<file path="config.mk">
export PLATFORM = ihp-sg13g2
export DESIGN_NAME = tl_probe_multicast_flat
export DESIGN_NICKNAME = d
export VERILOG_FILES = /design/src/rtl/tl_probe_multicast_if.sv /design/src/rtl/tl_probe_multicast.sv /design/src/flat_wrapper.sv
export SDC_FILE = /design/constraint.sdc
export NUM_CORES = 1
export LEC_CHECK = 0
export ABC_CLOCK_PERIOD_IN_PS = 2460
export BUFFER_PORTS_ARGS = -buffer_cell sg13g2_buf_1
export CAP_MARGIN = 20
export CORE_UTILIZATION = 35
export DETAILED_ROUTE_END_ITERATION = 16
export GPL_TIMING_DRIVEN = 0
export PLACE_DENSITY = 0.62
export SYNTH_ARGS = -nofsm -noshare
export SYNTH_HDL_FRONTEND = slang
export SYNTH_SLANG_ARGS = --single-unit
</file>
<file path="constraint.sdc">
create_clock -name clk -period 2.46 [get_ports clk]
set_clock_uncertainty 0.15 [all_clocks]
set_input_delay 0.369 -clock clk [delete_from_list [all_inputs] [get_ports clk]]
set_output_delay 0.369 -clock clk [all_outputs]
set_load 0.02 [all_outputs]
</file>
<file path="src/rtl/tl_probe_multicast_if.sv">
// Signal bundle for the probe multicast engine: directory request, B probe channel,
// C response channel and merged completion. master = engine side, slave = environment.
interface tl_probe_multicast_if #(
    parameter int N_CLIENTS = 4,
    parameter int DATA_W    = 64,
    parameter int ADDR_W    = 64,
    parameter int SOURCE_W  = 4
);
    localparam int CID_W      = N_CLIENTS > 1 ? $clog2(N_CLIENTS) : 1;
    localparam int M_SOURCE_W = SOURCE_W + CID_W;

    logic                  req_valid_i;
    logic                  req_ready_o;
    logic [N_CLIENTS-1:0]  req_mask_i;
    logic [2:0]            req_param_i;
    logic [SOURCE_W-1:0]   req_source_i;
    logic [ADDR_W-1:0]     req_address_i;

    logic                  b_valid_o;
    logic                  b_ready_i;
    logic [2:0]            b_opcode_o;
    logic [2:0]            b_param_o;
    logic [3:0]            b_size_o;
    logic [SOURCE_W-1:0]   b_source_o;
    logic [ADDR_W-1:0]     b_address_o;
    logic [7:0]            b_mask_o;
    logic [DATA_W-1:0]     b_data_o;
    logic                  b_corrupt_o;
    logic [CID_W-1:0]      b_dest_o;

    logic                  c_valid_i;
    logic                  c_ready_o;
    logic [2:0]            c_opcode_i;
    logic [2:0]            c_param_i;
    logic [M_SOURCE_W-1:0] c_source_i;
    logic [DATA_W-1:0]     c_data_i;
    logic                  c_corrupt_i;

    logic                  done_valid_o;
    logic                  done_ready_i;
    logic                  done_dirty_o;
    logic [DATA_W-1:0]     done_data_o;
    logic                  done_corrupt_o;
    logic                  done_error_o;

    modport master (
        input  req_valid_i, req_mask_i, req_param_i, req_source_i, req_address_i,
        output req_ready_o,
        output b_valid_o, b_opcode_o, b_param_o, b_size_o, b_source_o, b_address_o,
        output b_mask_o, b_data_o, b_corrupt_o, b_dest_o,
        input  b_ready_i,
        input  c_valid_i, c_opcode_i, c_param_i, c_source_i, c_data_i, c_corrupt_i,
        output c_ready_o,
        output done_valid_o, done_dirty_o, done_data_o, done_corrupt_o, done_error_o,
        input  done_ready_i
    );

    modport slave (
        output req_valid_i, req_mask_i, req_param_i, req_source_i, req_address_i,
        input  req_ready_o,
        input  b_valid_o, b_opcode_o, b_param_o, b_size_o, b_source_o, b_address_o,
        input  b_mask_o, b_data_o, b_corrupt_o, b_dest_o,
        output b_ready_i,
        output c_valid_i, c_opcode_i, c_param_i, c_source_i, c_data_i, c_corrupt_i,
        input  c_ready_o,
        input  done_valid_o, done_dirty_o, done_data_o, done_corrupt_o, done_error_o,
        output done_ready_i
    );
endinterface

</file>
<file path="src/rtl/tl_probe_multicast.sv">
// Manager-side probe engine: fans one directory request out as directed Probes on B,
// collects one ProbeAck/ProbeAckData per probed client on C, returns a merged completion.
module tl_probe_multicast #(
    parameter int N_CLIENTS = 4,
    parameter int DATA_W    = 64,
    parameter int ADDR_W    = 64,
    parameter int SOURCE_W  = 4
) (
    input logic                  clk,
    input logic                  rst,
    tl_probe_multicast_if.master bus
);
    localparam int CID_W      = N_CLIENTS > 1 ? $clog2(N_CLIENTS) : 1;
    localparam int M_SOURCE_W = SOURCE_W + CID_W;

    localparam logic [2:0] OP_PROBE    = 3'd6;
    localparam logic [2:0] OP_ACK      = 3'd4;
    localparam logic [2:0] OP_ACK_DATA = 3'd5;
    localparam logic [3:0] PROBE_SIZE  = 4'($clog2(DATA_W / 8));

    typedef enum logic [1:0] {IDLE, ISSUE, WAIT, DONE} state_t;

    state_t               state_q, state_d;
    logic [N_CLIENTS-1:0] issue_mask_q, issue_mask_d;
    logic [N_CLIENTS-1:0] outst_mask_q, outst_mask_d;
    logic [2:0]           param_q, param_d;
    logic [SOURCE_W-1:0]  source_q, source_d;
    logic [ADDR_W-1:0]    addr_q, addr_d;
    logic                 dirty_q, dirty_d;
    logic [DATA_W-1:0]    data_q, data_d;
    logic                 corrupt_q, corrupt_d;
    logic                 error_q, error_d;

    logic [CID_W-1:0]     dest_c;
    logic [CID_W-1:0]     cid_c;
    logic                 unused_c;

    assign cid_c    = bus.c_source_i[M_SOURCE_W-1:SOURCE_W];
    assign unused_c = ^{bus.c_param_i, bus.c_source_i[SOURCE_W-1:0]};

    always_ff @(posedge clk) begin
        if (rst) begin
            state_q      <= IDLE;
            issue_mask_q <= '0;
            outst_mask_q <= '0;
            param_q      <= '0;
            source_q     <= '0;
            addr_q       <= '0;
            dirty_q      <= 1'b0;
            data_q       <= '0;
            corrupt_q    <= 1'b0;
            error_q      <= 1'b0;
        end else begin
            state_q      <= state_d;
            issue_mask_q <= issue_mask_d;
            outst_mask_q <= outst_mask_d;
            param_q      <= param_d;
            source_q     <= source_d;
            addr_q       <= addr_d;
            dirty_q      <= dirty_d;
            data_q       <= data_d;
            corrupt_q    <= corrupt_d;
            error_q      <= error_d;
        end
    end

    always_comb begin
        state_d      = state_q;
        issue_mask_d = issue_mask_q;
        outst_mask_d = outst_mask_q;
        param_d      = param_q;
        source_d     = source_q;
        addr_d       = addr_q;
        dirty_d      = dirty_q;
        data_d       = data_q;
        corrupt_d    = corrupt_q;
        error_d      = error_q;

        // Lowest set bit wins, so probes go out in ascending client order.
        dest_c = '0;
        for (int i = N_CLIENTS - 1; i >= 0; i--) begin
            if (issue_mask_q[i]) dest_c = CID_W'(i);
        end

        unique case (state_q)
            IDLE: begin
                if (bus.req_valid_i) begin
                    issue_mask_d = bus.req_mask_i;
                    outst_mask_d = '0;
                    param_d      = bus.req_param_i;
                    source_d     = bus.req_source_i;
                    addr_d       = bus.req_address_i;
                    dirty_d      = 1'b0;
                    data_d       = '0;
                    corrupt_d    = 1'b0;
                    error_d      = 1'b0;
                    state_d      = (bus.req_mask_i == '0) ? DONE : ISSUE;
                end
            end
            ISSUE, WAIT: begin
                if (state_q == ISSUE && bus.b_ready_i) begin
                    issue_mask_d[dest_c] = 1'b0;
                    outst_mask_d[dest_c] = 1'b1;
                end
                // Ack check uses the pre-issue mask: an ack for the probe issued this cycle is unexpected.
                if (bus.c_valid_i) begin
                    if ((bus.c_opcode_i == OP_ACK || bus.c_opcode_i == OP_ACK_DATA) &&
                        32'(cid_c) < N_CLIENTS && outst_mask_q[cid_c]) begin
                        outst_mask_d[cid_c] = 1'b0;
                        if (bus.c_opcode_i == OP_ACK_DATA) begin
                            dirty_d   = 1'b1;
                            corrupt_d = corrupt_q | bus.c_corrupt_i;
                            if (!dirty_q) data_d = bus.c_data_i;
                        end
                    end else begin
                        error_d = 1'b1;
                    end
                end
                if (issue_mask_d == '0) state_d = (outst_mask_d == '0) ? DONE : WAIT;
            end
            DONE: begin
                if (bus.done_ready_i) state_d = IDLE;
            end
            default: state_d = IDLE;
        endcase
    end

    assign bus.req_ready_o    = (state_q == IDLE);
    assign bus.b_valid_o      = (state_q == ISSUE);
    assign bus.b_opcode_o     = OP_PROBE;
    assign bus.b_param_o      = param_q;
    assign bus.b_size_o       = PROBE_SIZE;
    assign bus.b_source_o     = source_q;
    assign bus.b_address_o    = addr_q;
    assign bus.b_mask_o       = 8'hFF;
    assign bus.b_data_o       = '0;
    assign bus.b_corrupt_o    = 1'b0;
    assign bus.b_dest_o       = dest_c;
    assign bus.c_ready_o      = (state_q == ISSUE) || (state_q == WAIT);
    assign bus.done_valid_o   = (state_q == DONE);
    assign bus.done_dirty_o   = dirty_q;
    assign bus.done_data_o    = data_q;
    assign bus.done_corrupt_o = corrupt_q;
    assign bus.done_error_o   = error_q;
endmodule

</file>
<file path="src/flat_wrapper.sv">
// flat-port wrapper written by rule: the top's interface ports become plain ports
module tl_probe_multicast_flat 
#(
    parameter int N_CLIENTS = 4,
    parameter int DATA_W    = 64,
    parameter int ADDR_W    = 64,
    parameter int SOURCE_W  = 4
)
  (clk, rst, bus_req_valid_i, bus_req_mask_i, bus_req_param_i, bus_req_source_i, bus_req_address_i, bus_req_ready_o, bus_b_valid_o, bus_b_opcode_o, bus_b_param_o, bus_b_size_o, bus_b_source_o, bus_b_address_o, bus_b_mask_o, bus_b_data_o, bus_b_corrupt_o, bus_b_dest_o, bus_b_ready_i, bus_c_valid_i, bus_c_opcode_i, bus_c_param_i, bus_c_source_i, bus_c_data_i, bus_c_corrupt_i, bus_c_ready_o, bus_done_valid_o, bus_done_dirty_o, bus_done_data_o, bus_done_corrupt_o, bus_done_error_o, bus_done_ready_i);
  tl_probe_multicast_if #(.N_CLIENTS(N_CLIENTS), .DATA_W(DATA_W), .ADDR_W(ADDR_W), .SOURCE_W(SOURCE_W)) bus_i ();
  input logic clk;
  input logic rst;
  input wire logic [$bits(bus_i.req_valid_i)-1:0] bus_req_valid_i;
  input wire logic [$bits(bus_i.req_mask_i)-1:0] bus_req_mask_i;
  input wire logic [$bits(bus_i.req_param_i)-1:0] bus_req_param_i;
  input wire logic [$bits(bus_i.req_source_i)-1:0] bus_req_source_i;
  input wire logic [$bits(bus_i.req_address_i)-1:0] bus_req_address_i;
  output wire logic [$bits(bus_i.req_ready_o)-1:0] bus_req_ready_o;
  output wire logic [$bits(bus_i.b_valid_o)-1:0] bus_b_valid_o;
  output wire logic [$bits(bus_i.b_opcode_o)-1:0] bus_b_opcode_o;
  output wire logic [$bits(bus_i.b_param_o)-1:0] bus_b_param_o;
  output wire logic [$bits(bus_i.b_size_o)-1:0] bus_b_size_o;
  output wire logic [$bits(bus_i.b_source_o)-1:0] bus_b_source_o;
  output wire logic [$bits(bus_i.b_address_o)-1:0] bus_b_address_o;
  output wire logic [$bits(bus_i.b_mask_o)-1:0] bus_b_mask_o;
  output wire logic [$bits(bus_i.b_data_o)-1:0] bus_b_data_o;
  output wire logic [$bits(bus_i.b_corrupt_o)-1:0] bus_b_corrupt_o;
  output wire logic [$bits(bus_i.b_dest_o)-1:0] bus_b_dest_o;
  input wire logic [$bits(bus_i.b_ready_i)-1:0] bus_b_ready_i;
  input wire logic [$bits(bus_i.c_valid_i)-1:0] bus_c_valid_i;
  input wire logic [$bits(bus_i.c_opcode_i)-1:0] bus_c_opcode_i;
  input wire logic [$bits(bus_i.c_param_i)-1:0] bus_c_param_i;
  input wire logic [$bits(bus_i.c_source_i)-1:0] bus_c_source_i;
  input wire logic [$bits(bus_i.c_data_i)-1:0] bus_c_data_i;
  input wire logic [$bits(bus_i.c_corrupt_i)-1:0] bus_c_corrupt_i;
  output wire logic [$bits(bus_i.c_ready_o)-1:0] bus_c_ready_o;
  output wire logic [$bits(bus_i.done_valid_o)-1:0] bus_done_valid_o;
  output wire logic [$bits(bus_i.done_dirty_o)-1:0] bus_done_dirty_o;
  output wire logic [$bits(bus_i.done_data_o)-1:0] bus_done_data_o;
  output wire logic [$bits(bus_i.done_corrupt_o)-1:0] bus_done_corrupt_o;
  output wire logic [$bits(bus_i.done_error_o)-1:0] bus_done_error_o;
  input wire logic [$bits(bus_i.done_ready_i)-1:0] bus_done_ready_i;
  assign bus_i.req_valid_i = bus_req_valid_i;
  assign bus_i.req_mask_i = bus_req_mask_i;
  assign bus_i.req_param_i = bus_req_param_i;
  assign bus_i.req_source_i = bus_req_source_i;
  assign bus_i.req_address_i = bus_req_address_i;
  assign bus_req_ready_o = bus_i.req_ready_o;
  assign bus_b_valid_o = bus_i.b_valid_o;
  assign bus_b_opcode_o = bus_i.b_opcode_o;
  assign bus_b_param_o = bus_i.b_param_o;
  assign bus_b_size_o = bus_i.b_size_o;
  assign bus_b_source_o = bus_i.b_source_o;
  assign bus_b_address_o = bus_i.b_address_o;
  assign bus_b_mask_o = bus_i.b_mask_o;
  assign bus_b_data_o = bus_i.b_data_o;
  assign bus_b_corrupt_o = bus_i.b_corrupt_o;
  assign bus_b_dest_o = bus_i.b_dest_o;
  assign bus_i.b_ready_i = bus_b_ready_i;
  assign bus_i.c_valid_i = bus_c_valid_i;
  assign bus_i.c_opcode_i = bus_c_opcode_i;
  assign bus_i.c_param_i = bus_c_param_i;
  assign bus_i.c_source_i = bus_c_source_i;
  assign bus_i.c_data_i = bus_c_data_i;
  assign bus_i.c_corrupt_i = bus_c_corrupt_i;
  assign bus_c_ready_o = bus_i.c_ready_o;
  assign bus_done_valid_o = bus_i.done_valid_o;
  assign bus_done_dirty_o = bus_i.done_dirty_o;
  assign bus_done_data_o = bus_i.done_data_o;
  assign bus_done_corrupt_o = bus_i.done_corrupt_o;
  assign bus_done_error_o = bus_i.done_error_o;
  assign bus_i.done_ready_i = bus_done_ready_i;
  tl_probe_multicast #(.N_CLIENTS(N_CLIENTS), .DATA_W(DATA_W), .ADDR_W(ADDR_W), .SOURCE_W(SOURCE_W)) u_core (.clk(clk), .rst(rst), .bus(bus_i));
endmodule
</file>
==> results of run 1 <==
## final cells by class
type	instances	area (µm²)
fill	2001	15900
sequential	148	7250
multi-input combinational	445	3830
timing repair buffer	385	3200
tie	228	1650
clock buffer	49	1500
buffer	137	1230
inverter	15	94.3
clock inverter	12	65.3
## logic make-up after synthesis
kind of cell / synth area share
mux: 0.00307
simple gates: 0.168
flops: 0.584
other cells: 0.00117
compound gates: 0.137
buf+inv: 0.107
## worst min path at each step
stage               slack, ps                  startpoint  cells after the start                          to
finish                     20       bus_req_address_i[56]                      3  u_core.bus.b_address_o[56]
global route              0.1            bus_c_data_i[57]                      3  u_core.bus.done_data_o[57]
CTS                       0.4       bus_req_address_i[56]                      3  u_core.bus.b_address_o[56]
detailed placement        140  u_core.bus.b_address_o[44]                      2  u_core.bus.b_address_o[44]
global placement          130  u_core.bus.done_data_o[63]                      2  u_core.bus.done_data_o[63]
floorplan                 140      u_core.outst_mask_q[1]                      2      u_core.outst_mask_q[1]
## critical path, cell delays in order, from the launching register on
cell,delay [ps]
dfrbpq_1,180
buf_8,80
buf_1,130
nand2b_2,150
and2_1,80
buf_4,100
inv_8,30
nand4_1,210
a21o_1,190
buf_4,80
buf_8,70
buf_1,220
buf_8,140
buf_1,140
a22oi_1,130
nor2_1,50
## per-layer routing
metal,GRT usage,wire length [µm],up-vias
Metal3,0.158,16800,75
Metal1,-,-,3639
Metal2,0.222,17800,3013
Metal5,0,0,-
Metal4,0.000696,580,0
## state kept, by name, summed over array words and instances, names as in the netlist
| name | cells |
|---|---|
| u_core.bus.b_address_o | 64 |
| u_core.bus.done_data_o | 64 |
| u_core.bus.b_source_o | 4 |
| u_core.issue_mask_q | 4 |
| u_core.outst_mask_q | 4 |
| u_core.bus.b_param_o | 3 |
| u_core.state_q | 2 |
| u_core.bus.done_corrupt_o | 1 |
| u_core.bus.done_dirty_o | 1 |
| u_core.bus.done_error_o | 1 |
## cell usage after synthesis
cell,count,area (µm²)
and2_1,7,63.5
buf_1,120,871
a22oi_1,65,705
nand4_1,4,43.5
inv_8,1,18.1
a21o_1,3,38.1
tiehi,1,7.26
nand3_1,3,27.2
mux4_1,1,38.1
nand2b_1,8,72.6
nand3b_1,2,25.4
nor2b_1,2,18.1
inv_1,14,76.2
or2_1,2,18.1
nor3_1,8,72.6
nor4_1,4,43.5
buf_2,1,9.07
and4_1,1,14.5
o21ai_1,12,109
tielo,1,7.26
nor2_1,77,559
buf_4,3,43.5
or4_1,1,14.5
nand2_1,152,1100
a221oi_1,3,43.5
dfrbpq_1,148,7250
a21oi_1,89,807
buf_8,13,307
nand2b_2,1,14.5
## power by group through the flow
stage	Clock [mW]	Combinational (mW)	Sequential, mW
6_report	2.80	1.39	3.63
5_1_grt	2.97	1.55	3.65
3_3_place_gp	0	1.26	3.65
3_5_place_dp	0	1.34	3.66
4_1_cts	2.84	1.39	3.63
2_1_floorplan	0	0.755	3.75
## stage by stage
stage | area (µm²) | std cells
floorplan | 14100 | 973
global placement | 16200 | 1264
detailed placement | 16500 | 1313
CTS | 18800 | 1415
global route | 18800 | 1419
finish | 18800 | 1419
## timing repair
action	CTS	global route
hold buffers	41	4
endpoints found under the hold margin	41	4
gates resized for setup	0	1
endpoints found under the setup margin	0	13
==> flow_summary.ini, run 1 <==
[floorplan]
top_level_ports = 382
num_rows = 49
die_w_um = 223
start_util = 0.357
die_height_um = 223
core_um2 = 34800
nWellTaps = 0
die-area_um2 = 49900

[clock_network]
root_buffer = buf_8
clock-sinks = 148
cts.path.max_buffers = 3
cts_max_level = 5
cts_setup_buffers = 0
cts_buffers = 49
clk_latency_ps = 370
clkTransAtPathRegs_ps = 30
cts_tree = built

[sta]
finalSetupViolations = 0
slew_violations = 0
setup-tns-final_ps = 0
fin_ws_ps = 213
slew_headroom = 0.879
rsz0062_at_grt = false
worst-slew-pin-transition_ps = 302
whs_ps = 15.9
hold_viol = 0
clock.fmax_mhz = 445
timing.final.crit_share = 0.914
layout_min_cycle_time_ps = 2250
drv_fanout = 1

[pwr]
combPwrFrac = 0.177
p_switching_mw = 1.81
irDropWorstVdd_mv = 15.2
p_leak_nw = 1100
p_clk_frac = 0.358
powerDensity_nw_per_um2 = 415
p_int_mw = 6.01
switching_share = 0.231
total_power_mw = 7.82
seq_power_share = 0.464

[critical_path]
crit_end = u_core.bus.done_data_o[47]
timing.rr.end = u_core.bus.done_data_o[47]
critPathLaunch = u_core.state_q[1]
critPathLaunchType = flip-flop
rr_worst_depth = 15
cp_max_fo = 8
crit_type = flip-flop to flip-flop
r2r_slack_ps = 210
critPathArrivalTime_ps = 2350
rr_startpoint = u_core.state_q[1]
crit_path_end_kind = flip-flop
required_ps = 2560

[layout]
synthToLayoutAreaGrowth_pct = 51.6
antenna_cells = 0
final_cell_mix = buf_1 (459), tiehi (160), nand2_1 (152)
final_layout_size_suffix_gt1_frac = 0.0486
final_common_cell = buf_1
final_util = 0.542
nets = 1567

[synthesis]
syn_avg_cell_area_um2 = 16.6
ys.warnings.count = 1
synth.ff_latch_count = 148
yosysSeqAreaShare = 0.584
synthCells = 747
synth.distinct_cells = 29
syn_area_um2 = 12400

[status]
failed_checks = fanout limit
outcome = complete, but fails checks

[grt]
grt_antenna_before_repair = 0
grt_max_degree = 17
grt_overflow = 0
grt_usage = 0.0936
grt_first_pass_wirelength_um = 53200
grt_pass1_vias = 7274

[worst_hold_path]
hold_class = primary input to flip-flop

[routing]
ant_nets = 0
via_per_inst = 4.74
num_vias = 6727
wirelength_um = 35100
first_pass_iters = 4
first_iter_violations = 379
route.detailed.drc = 0
wire_per_inst_um = 24.8

[place]
finalWeightedCongestion = 0.588
pre_cts_ws_ps = 156
port-buffer-count = 291
dpl.hpwl_um = 28400

[job]
maxCapViolCount = 0
Power figures use the tool's default switching activity.
==> run 2: changes to the inputs <==
--- a/config.mk
+++ b/config.mk
@@ -8,10 +8,10 @@
 export ABC_CLOCK_PERIOD_IN_PS = 2460
 export BUFFER_PORTS_ARGS = -buffer_cell sg13g2_buf_1
 export CAP_MARGIN = 20
-export CORE_UTILIZATION = 35
+export CORE_UTILIZATION = 51
 export DETAILED_ROUTE_END_ITERATION = 16
 export GPL_TIMING_DRIVEN = 0
-export PLACE_DENSITY = 0.62
+export PLACE_DENSITY = 0.87
 export SYNTH_ARGS = -nofsm -noshare
 export SYNTH_HDL_FRONTEND = slang
 export SYNTH_SLANG_ARGS = --single-unit
==> run 2 against run 1 <==
The run still ends with fanout limit unresolved. Via count increased by 5.7%. Critical path depth unchanged. Non-clock buffer count decreased by 28. Combinational power about the same. Sequential power about the same. Wire length increased by 3.6%. Die area decreased by 27%. Largest power group unchanged.
==> flow_summary.ini, run 2 (synthesis results as in run 1) <==
[place]
port-buffer-count = 291
finalWeightedCongestion = 0.610
dpl.hpwl_um = 27700

[clock_network]
cts_resized = 0
clkTransAtPathRegs_ps = 30
cts.path.max_buffers = 3
cts_setup_buffers = 0
cts_tree = built
cts_buffers = 49
cts_max_level = 5
clk_latency_ps = 370
cts_hold_buf = 15
clock-sinks = 148
root_buffer = buf_8

[layout]
antenna_cells = 0
multi_input_area_um2 = 3830
final_common_cell = buf_1
fill_cells = 996
synthToLayoutAreaGrowth_pct = 47.9
nets = 1539
ff_latch_area_um2 = 7250
final_layout_size_suffix_gt1_frac = 0.0489
final_util = 0.782
final_cell_mix = buf_1 (460), tiehi (160), nand2_1 (152)

[worst_hold_path]
worst_hold_startpoint = bus_req_source_i[1]
hold_class = primary input to flip-flop
holdPathEnd = u_core.bus.b_source_o[1]
holdPathStages = 3

[sta]
drv_fanout = 1
hold_viol = 0
layout_min_cycle_time_ps = 2350
rsz0062_at_grt = false
clock.fmax_mhz = 426
setup-tns-final_ps = 0
timing.final.crit_share = 0.954
worst-slew-pin-transition_ps = 299
slew_headroom = 0.881
slew_violations = 0
finalSetupViolations = 0

[critical_path]
crit_type = flip-flop to flip-flop
required_ps = 2550
critPathLaunchType = flip-flop
crit_path_end_kind = flip-flop
critPathArrivalTime_ps = 2440
crit_slowest_cell = buf_1
critPathBufInv = 9
cp_max_fo = 8
r2r_slack_ps = 110
crit_path_cell_trace = buf_8, buf_1, nand2b_2, and2_1, buf_4, inv_8, nand4_1, a21o_1, buf_4, buf_8, buf_1, buf_8, buf_1, a22oi_1, nor2_1
rr_worst_depth = 15
slowest_delay_ps = 210
cp_top_family = buffers and inverters
rr_startpoint = u_core.state_q[1]
timing.rr.end = u_core.bus.done_data_o[44]

[job]
maxCapViolCount = 0

[grt]
grt_max_degree = 17
grt_overflow = 0
grt_antenna_before_repair = 0
grt_pass1_vias = 6996
grt_usage = 0.130
grt_first_pass_wirelength_um = 53000

[routing]
wirelength_um = 36400
top_layer_used = Metal5
first_iter_violations = 509
wl_metal3_um = 15000
dr_wl_metal4_um = 1610
ant_nets = 0
route.detailed.drc = 0
first_pass_iters = 5
metal2Wirelength_um = 19800
wire_per_inst_um = 26.2
via_per_inst = 5.11
num_vias = 7111

[floorplan]
die_w_um = 191
top_level_ports = 382
die-area_um2 = 36500
core_um2 = 23500
start_util = 0.528
die_height_um = 191
nWellTaps = 0
num_rows = 40

[pwr]
p_leak_nw = 442
powerDensity_nw_per_um2 = 426
switching_share = 0.235
irDropWorstVdd_mv = 14.8
combPwrFrac = 0.176
seq_power_share = 0.465
p_clk_frac = 0.359
p_switching_mw = 1.84
p_int_mw = 5.99

[status]
failed_checks = fanout limit
outcome = complete, but fails checks
==> run 2: how the worst max path moves through the flow <==
stage                            startpoint                    endpoint  slack [ps]  cells after the start
after global placement    bus_c_opcode_i[2]  u_core.bus.done_data_o[53]         720                     10
after CTS                 u_core.state_q[1]  u_core.bus.done_data_o[44]         170                     14
after floorplan           bus_c_source_i[5]  u_core.bus.done_data_o[43]         910                      9
final                     u_core.state_q[1]  u_core.bus.done_data_o[44]         110                     15
after detailed placement  u_core.state_q[1]  u_core.bus.done_data_o[19]         240                     14
after global routing      u_core.state_q[1]  u_core.bus.done_data_o[27]          20                     14
==> run 2: final cells by class <==
type	instances	area share
multi-input cells	445	0.209
clock buffers	49	0.0818
tie cells	228	0.0900
plain buffers	137	0.0669
inverters	15	0.00513
repair buffers	357	0.149
clock inverters	12	0.00355
flip-flops and latches	148	0.395
==> run 2: layer usage <==
layer   GRT usage  up-vias
Metal4    0.00183        4
Metal1          -     3593
Metal2      0.344     3277
Metal3      0.189      237
Metal5          0        -
==> run 2: tightest hold or removal path, stage by stage <==
cell and delay [ps]:
buf_1 50, nand2_1 30, a21oi_1 50
==> run 2: power groups by stage <==
stage | Clock [mW] | Combinational (mW) | Sequential, mW
floorplan | 0 | 0.755 | 3.75
global placement | 0 | 1.22 | 3.65
detailed placement | 0 | 1.32 | 3.66
CTS | 2.82 | 1.36 | 3.64
global route | 2.94 | 1.52 | 3.65
finish | 2.81 | 1.38 | 3.64
==> run 2: stage by stage <==
stage	hold WS [ps]	total power, mW	cells	worst slack (ps)	instance area (µm²)
after floorplan	140	4.51	973	914	14100
after global placement	132	4.87	1264	715	16200
after detailed placement	135	4.98	1313	238	16500
after CTS	0.966	7.81	1389	174	18300
after global routing	-4.78	8.11	1391	22.2	18400
final	21.8	7.83	1391	113	18400
==> run 3: changes to the inputs <==
--- a/config.mk
+++ b/config.mk
@@ -5,13 +5,14 @@
 export SDC_FILE = /design/constraint.sdc
 export NUM_CORES = 1
 export LEC_CHECK = 0
+export ABC_AREA = 1
 export ABC_CLOCK_PERIOD_IN_PS = 2460
 export BUFFER_PORTS_ARGS = -buffer_cell sg13g2_buf_1
 export CAP_MARGIN = 20
-export CORE_UTILIZATION = 51
+export CORE_UTILIZATION = 52
 export DETAILED_ROUTE_END_ITERATION = 16
 export GPL_TIMING_DRIVEN = 0
-export PLACE_DENSITY = 0.87
+export PLACE_DENSITY = 0.86
 export SYNTH_ARGS = -nofsm -noshare
 export SYNTH_HDL_FRONTEND = slang
 export SYNTH_SLANG_ARGS = --single-unit
==> run 3 against run 2 <==
The run still ends with fanout limit unresolved. Sequential cell count unchanged. Hold slack worse by 4.4 ps. Cell area up 7.2%. Critical endpoint is now u_core.bus.done_data_o[32]. Utilization down 0.75 points. Non-clock buffer count up 28. Sequential power up 14%. Critical path depth up 1. Final cell count up 12%. Fmax up 6.3%. Wire length up 5.4%. Synthesized cell count up 20%.
==> flow_summary.ini, run 3 <==
[status]
outcome = complete, but fails checks
failed_checks = fanout limit

[floorplan]
nWellTaps = 0
top_level_ports = 382
die_height_um = 196
die-area_um2 = 38400
core_um2 = 25500
num_rows = 42
die_w_um = 196
start_util = 0.530

[critical_path]
r2r_slack_ps = 250
critPathLaunch = u_core.state_q[0]
rr_startpoint = u_core.state_q[0]
required_ps = 2550
crit_slowest_cell = dfrbpq_1
path_depth = 16
crit_path_end_kind = flip-flop
critPathLaunchType = flip-flop
slowest_delay_ps = 210
crit_end = u_core.bus.done_data_o[32]
critPathArrivalTime_ps = 2300
crit_path_cell_trace = inv_2, nand2_2, nor2_2, buf_8, buf_2, inv_4, o21ai_1, nand3_1, nand2_2, nand2_1, buf_4, buf_1, buf_8, buf_1, nand2_1, a21oi_1
rr_worst_depth = 16
crit_type = flip-flop to flip-flop
critPathBufInv = 8
timing.rr.end = u_core.bus.done_data_o[32]
cp_top_family = buffers and inverters
cp_max_fo = 8

[synthesis]
synth.distinct_cells = 26
yosys-top-cells-area = dfrbpq_1 (54%), a21oi_1 (10%), buf_1 (6.8%)
synth_common_cells = a21oi_1 (151), dfrbpq_1 (148), buf_1 (126), nand2_1 (101), inv_1 (89)
syn_avg_cell_area_um2 = 15.1
yosysSeqAreaShare = 0.538
synth.ff_latch_count = 148
synthCells = 895
syn_area_um2 = 13500
yosysTopAreaCell = dfrbpq_1
yosysMostFrequentCell = a21oi_1
ys.warnings.count = 1
synth_ff_type = dfrbpq_1
yosysTopAreaCellShare = 0.538

[routing]
ant_nets = 0
first_iter_violations = 500
route.detailed.drc = 0
via_per_inst = 4.97
wirelength_um = 38400
num_vias = 7760
wire_per_inst_um = 24.6
dr_wl_metal4_um = 1850
wl_metal3_um = 16200
first_pass_iters = 5
metal2Wirelength_um = 20300

[pwr]
p_leak_nw = 493
irDropWorstVdd_mv = 8.63
powerDensity_nw_per_um2 = 488

[grt]
grt_max_degree = 17
grt_overflow = 0
grt_antenna_before_repair = 0
grt_pass1_vias = 7852
grt_first_pass_wirelength_um = 57300
grt_usage = 0.131

[place]
port-buffer-count = 292
finalWeightedCongestion = 0.607
dpl.hpwl_um = 29700
placed_cells = 1474

[clock_network]
clkTransAtPathRegs_ps = 30
cts_max_level = 5
cts_tree = built
cts.path.max_buffers = 3
clock-sinks = 148
cts_buffers = 49
root_buffer = buf_8
clk_latency_ps = 370

[sta]
slew_violations = 0
clock.fmax_mhz = 453
finalSetupViolations = 0
rsz0062_at_grt = false
timing.final.crit_share = 0.898
slew_headroom = 0.891
hold_viol = 0
worst-slew-pin-transition_ps = 273
layout_min_cycle_time_ps = 2210
setup-tns-final_ps = 0
whs_ps = 17.4
drv_fanout = 1

[layout]
nets = 1710
final_common_cell = buf_1
stdcell_count = 1562
antenna_cells = 0
synthToLayoutAreaGrowth_pct = 46.1
final_layout_size_suffix_gt1_frac = 0.0474
final_cell_mix = buf_1 (477), tiehi (160), a21oi_1 (151)

[job]
maxCapViolCount = 0

[worst_hold_path]
hold_class = primary input to flip-flop
[run 3: cell count changes in the layout (fill, tap and decap cells not counted), moves of 17 or more]
cell,delta
a21oi_1,+62
a22oi_1,-64
buf_1,+17
inv_1,+75
nand2_1,-51
nand3_1,+80
nor2_1,-64
nor2b_1,+66
o21ai_1,+68
[run 3: power by group]
part           switching (mW)  internal, mW  total, mW
Combinational            1.76         0.913       2.68
Sequential              0.194          3.97       4.16
Clock                   0.842          1.94       2.78
Total                    2.80          6.82       9.62
[run 3: per-stage QoR]
step	util	total power, mW	cell area, µm²	setup slack, ps
after floorplan	-	5.79	15100	933
after global placement	0.678	6.53	17200	690
after detailed placement	0.695	6.77	17700	-44.9
after CTS	0.773	9.59	19700	11.2
after global routing	0.774	10.0	19700	54.7
final	0.774	9.62	19700	252
[run 3: what timing repair did]
action	4_1_cts	5_1_grt
setup endpoints to repair	0	40
hold endpoints to repair	26	1
gates resized for setup	0	2
hold buffers	26	1
setup buffers	0	0
[run 3: routing by layer]
| metal | GRT usage | vias up | part of all wire |
|---|---|---|---|
| Metal2 | 0.339 | 3444 | 0.53 |
| Metal4 | 0.00473 | 0 | 0.048 |
| Metal5 | 0 | - | 0 |
| Metal3 | 0.197 | 262 | 0.42 |
| Metal1 | - | 4054 | - |
[run 3: worst min path at each step]
stage                                          start                          to  slack, ps  cells after the start
after floorplan               u_core.outst_mask_q[2]      u_core.outst_mask_q[2]        140                      2
after detailed placement     u_core.bus.done_error_o     u_core.bus.done_error_o        130                      2
after global placement    u_core.bus.done_data_o[63]  u_core.bus.done_data_o[63]        130                      2
final                          bus_req_address_i[11]  u_core.bus.b_address_o[11]         20                      3
after global routing           bus_req_address_i[37]  u_core.bus.b_address_o[37]        0.7                      3
after CTS                      bus_req_address_i[28]  u_core.bus.b_address_o[28]        0.4                      3
[run 3: cell families after synthesis]
logic type	share of synthesized area
other	0.00108
AND/OR/NAND/NOR	0.172
flip-flops	0.538
XOR/XNOR	0.00108
buffers and inverters	0.131
AO/OA/AOI/OAI	0.157
[run 3: area by class of cell]
class	instances	area, µm²
fillers	1085	5750
multi-input cells	511	4450
flip-flops and latches	148	7250
tie cells	228	1650
inverters	92	510
plain buffers	142	1260
clock inverters	12	65.3
repair buffers	380	3010
clock buffers	49	1500
[run 3: tightest hold or removal path, cell delays in order]
cell	delay [ps]
buf_1	50
inv_1	30
a21oi_1	50
